<file path="src/rtl/add_mp_ctrl.sv">
`default_nettype none
// ============================================================================
// Module   : add_mp_ctrl
// Purpose  : Word-serial multi-precision add/sub sequencer around a shared
//            W-bit adder (1..NW words, LSW first, carry rippled through).
// Revision : 1.0
// ============================================================================
module add_mp_ctrl #(
    parameter int W  = 64,
    parameter int NW = 4
) (
    input  logic            clk,
    input  logic            rst_n,
    input  logic            start,
    input  logic            sub,
    input  logic [1:0]      len,
    input  logic [NW*W-1:0] op_a,
    input  logic [NW*W-1:0] op_b,
    output logic            busy,
    output logic            done,
    output logic [NW*W-1:0] result,
    output logic            carry_out,
    output logic [W-1:0]    add_a,
    output logic [W-1:0]    add_b,
    output logic            add_cin,
    input  logic [W-1:0]    add_s,
    input  logic            add_cout
);

    localparam int LW = 2;

    typedef enum logic [1:0] {
        S_IDLE = 2'd0,
        S_RUN  = 2'd1,
        S_DONE = 2'd2
    } state_t;

    state_t         state_q, state_d;
    logic [W-1:0]   a_q   [NW];
    logic [W-1:0]   a_d   [NW];
    logic [W-1:0]   b_q   [NW];
    logic [W-1:0]   b_d   [NW];
    logic [W-1:0]   res_q [NW];
    logic [W-1:0]   res_d [NW];
    logic           sub_q, sub_d;
    logic [LW-1:0]  len_q, len_d;
    logic [LW-1:0]  idx_q, idx_d;
    logic           carry_q, carry_d;

    always_ff @(posedge clk or negedge rst_n) begin
        if (!rst_n) begin
            state_q <= S_IDLE;
            sub_q   <= 1'b0;
            len_q   <= '0;
            idx_q   <= '0;
            carry_q <= 1'b0;
            for (int i = 0; i < NW; i++) begin
                a_q[i]   <= '0;
                b_q[i]   <= '0;
                res_q[i] <= '0;
            end
        end else begin
            state_q <= state_d;
            sub_q   <= sub_d;
            len_q   <= len_d;
            idx_q   <= idx_d;
            carry_q <= carry_d;
            a_q     <= a_d;
            b_q     <= b_d;
            res_q   <= res_d;
        end
    end

    always_comb begin
        state_d = state_q;
        sub_d   = sub_q;
        len_d   = len_q;
        idx_d   = idx_q;
        carry_d = carry_q;
        a_d     = a_q;
        b_d     = b_q;
        res_d   = res_q;
        add_a   = '0;
        add_b   = '0;
        add_cin = 1'b0;

        case (state_q)
            S_IDLE: begin
                if (start) begin
                    state_d = S_RUN;
                    sub_d   = sub;
                    len_d   = len;
                    idx_d   = '0;
                    // Subtraction is A + ~B + 1, so the initial carry is sub.
                    carry_d = sub;
                    for (int i = 0; i < NW; i++) begin
                        a_d[i]   = op_a[i*W +: W];
                        b_d[i]   = op_b[i*W +: W];
                        res_d[i] = '0;
                    end
                end
            end
            S_RUN: begin
                add_a         = a_q[idx_q];
                add_b         = sub_q ? ~b_q[idx_q] : b_q[idx_q];
                add_cin       = carry_q;
                res_d[idx_q]  = add_s;
                carry_d       = add_cout;
                if (idx_q == len_q) begin
                    state_d = S_DONE;
                end else begin
                    idx_d = idx_q + {{(LW-1){1'b0}}, 1'b1};
                end
            end
            S_DONE: begin
                state_d = S_IDLE;
            end
            default: begin
                state_d = S_IDLE;
            end
        endcase
    end

    assign busy      = (state_q != S_IDLE);
    assign done      = (state_q == S_DONE);
    assign carry_out = carry_q;

    for (genvar g = 0; g < NW; g++) begin : g_result
        assign result[g*W +: W] = res_q[g];
    end

endmodule
`default_nettype wire

</file>
<file path="config.mk">
export PLATFORM = ihp-sg13g2
export DESIGN_NAME = add_mp_ctrl
export DESIGN_NICKNAME = d
export VERILOG_FILES = /design/src/rtl/add_mp_ctrl.sv
export SDC_FILE = /design/constraint.sdc
export NUM_CORES = 1
export LEC_CHECK = 0
export BUFFER_PORTS_ARGS = -buffer_cell sg13g2_buf_1
export CORE_MARGIN = 18
export CORE_UTILIZATION = 35
export CTS_BUF_LIST = sg13g2_buf_8
export CTS_CLUSTER_SIZE = 5
export DETAILED_ROUTE_END_ITERATION = 10
export GPL_TIMING_DRIVEN = 0
export HOLD_SLACK_MARGIN = 0.05
export PLACE_DENSITY = 0.61
export SLEW_MARGIN = 40
export SYNTH_ARGS = -nofsm -noshare
export SYNTH_HDL_FRONTEND = slang
export SYNTH_SLANG_ARGS = --single-unit
</file>
<file path="constraint.sdc">
create_clock -name clk -period 3 [get_ports clk]
set_input_delay 0.9 -clock clk [delete_from_list [all_inputs] [get_ports clk]]
set_output_delay 0.9 -clock clk [all_outputs]
set_load 0.02 [all_outputs]
</file>
==> results.yml <==
clock_network:
  numCtsBuffers: 205
  cts_tree: "done"
  cts.clk_slew.worst_paths_ps: 30
  post-cts-setup-buffers: 0
  clk_path_buf_depth: 4
  clkSinkCount: 776
  clk_latency_ps: 460
  clockRootBuffer: "buf_8"
  htree_levels: 5
placement:
  post-place-ws_ps: -60.66
  hpwl_um: 155100
  gp_congestion: 0.6064
  portBuffers: 970
sta:
  setup_tns_ps: 0
  min_period_ps: 2810
  clock_skew_ps: 15.90
  final.period_utilization_pct: 93.68
  drv_slew: 0
  drv_fanout: 1
  hold_ws_ps: 285.4
  fmax_mhz: 355.8
  final_hold_viol_count: 0
  relSlewSlack_pct: 80.87
  setup_slack_ps: 189.5
  worst_pin_slew_ps: 479.6
  final-setup-viol-count: 0
drt:
  drt-vias-per-instance: 6.504
  drt_iter0_drc: 1447
  metal2_length_um: 93040
  routed_wl_um: 189700
  first_pass_iters: 5
  drc: 0
  wl_metal4_um: 5191
  routed-wl-metal3_um: 91320
  routedWlPerCell_um: 49.52
  ant_nets: 0
  vias: 24910
global_route:
  grt_pass1_wl_um: 256500
  globalRouteOverflowTotal: 0
  grt_pass1_vias: 27500
  grt_max_degree: 17
  track_usage_pct: 11.21
  grt_antenna_before_repair: 13
floorplan:
  rows: 111
  die_h_um: 460.3
  coreArea_um2: 177800
  taps: 0
  die_w_um: 460.3
  start_util_pct: 35.42
  dieArea_um2: 211800
  pin_count: 971
critical_path:
  slowest_delay_ps: 180
  worstSetupEndpoint: "add_b[56]"
  regToRegSetupSlack_ps: 840
  reg2reg_to: "a_q[208]"
  worstSetupStartpoint: "state_q[0]"
  cp_num_buf_inv: 8
  r2r_start: "state_q[0]"
  timing_worst_setup_path_type: "reg2out"
  crit_family: "buffers and inverters"
  end_kind: "primary output"
  critical_path_arrival_ps: 1910
  r2r_cells: 12
  cp.depth: 11
  cp.required_ps: 2100
  critical_path.max_fanout: 8
  cp-start-kind: "register"
  path_cells: "buf_8, buf_2, nor2b_2, buf_8, and2_1, buf_4, buf_8, buf_2, buf_2, mux2_1, buf_1"
  worst_path_max_delay_cell: "dfrbpq_1"
job:
  cap_viol_max_count: 0
synth:
  ys_ff_latch: 776
  yosysSeqAreaShare_pct: 60.35
  synthCells: 2351
  avgSynthCellArea_um2: 26.80
  ys_types: 27
  ys_warn_count: 1
  synthesis.nets: 2934
  synthFlopType: "dfrbpq_1"
  synth_area_um2: 63000
finish:
  fin_nets: 4408
  final_layout_size_suffix_gt1_share_pct: 11.78
  final_cell_mix: "buf_1, dfrbpq_1, mux2_1, buf_8, inv_1"
  syn_to_final_growth_pct: 22.97
  layout_commonest_cell: "buf_1"
  fillers: 10210
power_and_ir_drop:
  power_density_nw_per_um2: 596.4
  ir_drop_v: 0.009600
  p_leak_uw: 6.862
min_path:
  min_path_type: "reg2reg"
run_status:
  violations: "max-fanout violations"
  status: "finished with violations"
-- power breakdown --
part           switching (µW)  total [µW]  internal (µW)
Combinational            7490       15400           7930
Clock                    3170        8310           5140
Sequential               1650       22500          20800
-- synth_stat cells, drive strengths merged (2+ instances only) --
cell	instances	share of area [%]
mux4	128	7.7
nand2	2	0.023
mux2	577	17
buf	182	5.7
o21ai	74	1.1
nor2b	2	0.035
a21o	66	1.3
nor3	5	0.11
nand2b	2	0.029
a22oi	129	2.2
inv	198	1.7
dfrbpq	776	60
and2	130	1.9
or2	2	0.029
nor2	6	0.075
xor2	2	0.046
nand3	67	0.96
-- routing by layer --
metal   vias up  global-route usage (%)  part of all wire (%)
Metal1    12140                       -                     -
Metal2    12260                   25.71                    49
Metal3      496                   19.49                    48
Metal4       14                  0.1856                   2.7
Metal5        -                       0                 0.060
-- how the worst min path moves through the flow --
stage | end | slack, ps | cells after the start | start
finish | result[144] | 290 | 2 | result[144]
global route | result[169] | 300 | 2 | result[169]
CTS | result[134] | 290 | 2 | result[134]
detailed placement | result[134] | 280 | 2 | result[134]
global placement | result[142] | 270 | 2 | result[142]
floorplan | a_q[128] | 300 | 1 | a_q[128]
-- registers in the layout, summed over array words and instances (netlist names) --
name,count
b_q,256
a_q,256
idx_q,2
result,256
state_q,2
sub_q,1
carry_out,1
len_q,2
-- layout make-up --
class	instances	area, µm²	area share (%)
diodes	1	5.443	0.007026
plain buffers	182	3680	4.750
clock buffers	210	4953	6.394
clock inverters	1	5.443	0.007026
inverters	198	1078	1.391
multi-input cells	1195	20300	26.20
flip-flops and latches	776	38020	49.07
repair buffers	1267	9435	12.18
-- per-stage QoR --
step	util [%]	std cells	cell area, µm²	power, µW
after floorplan	-	2351	63000	32380
after global placement	39.38	3321	70040	38330
after detailed placement	40.60	3618	72190	37890
after CTS	43.47	3829	77300	46260
after global routing	43.56	3830	77470	48140
final	43.56	3830	77470	46200
-- timing repair --
item / in CTS / in global routing
setup endpoints to repair: 129 / 88
resized for setup: 57 / 36
hold buffers: 0 / 0
-- worst reg2reg max path: stages, from the launching register on --
cell      delay [ps]
dfrbpq_1         180
buf_8             70
buf_2            110
nand2b_1         120
buf_8            100
nor2_2            60
buf_8            120
buf_16           110
buf_16            80
buf_1            380
buf_8            200
buf_1            280
mux2_1           240
-- cells by family after synthesis --
group,share of synthesized area [%]
and+or+nand+nor,3.154
DFF,60.35
xor gates and xnor gates,0.04609
muxes,24.36
AOI/OAI and AO/OA,4.656
buffers and inverters,7.434
Note: power is estimated with default switching activity, not from simulation.
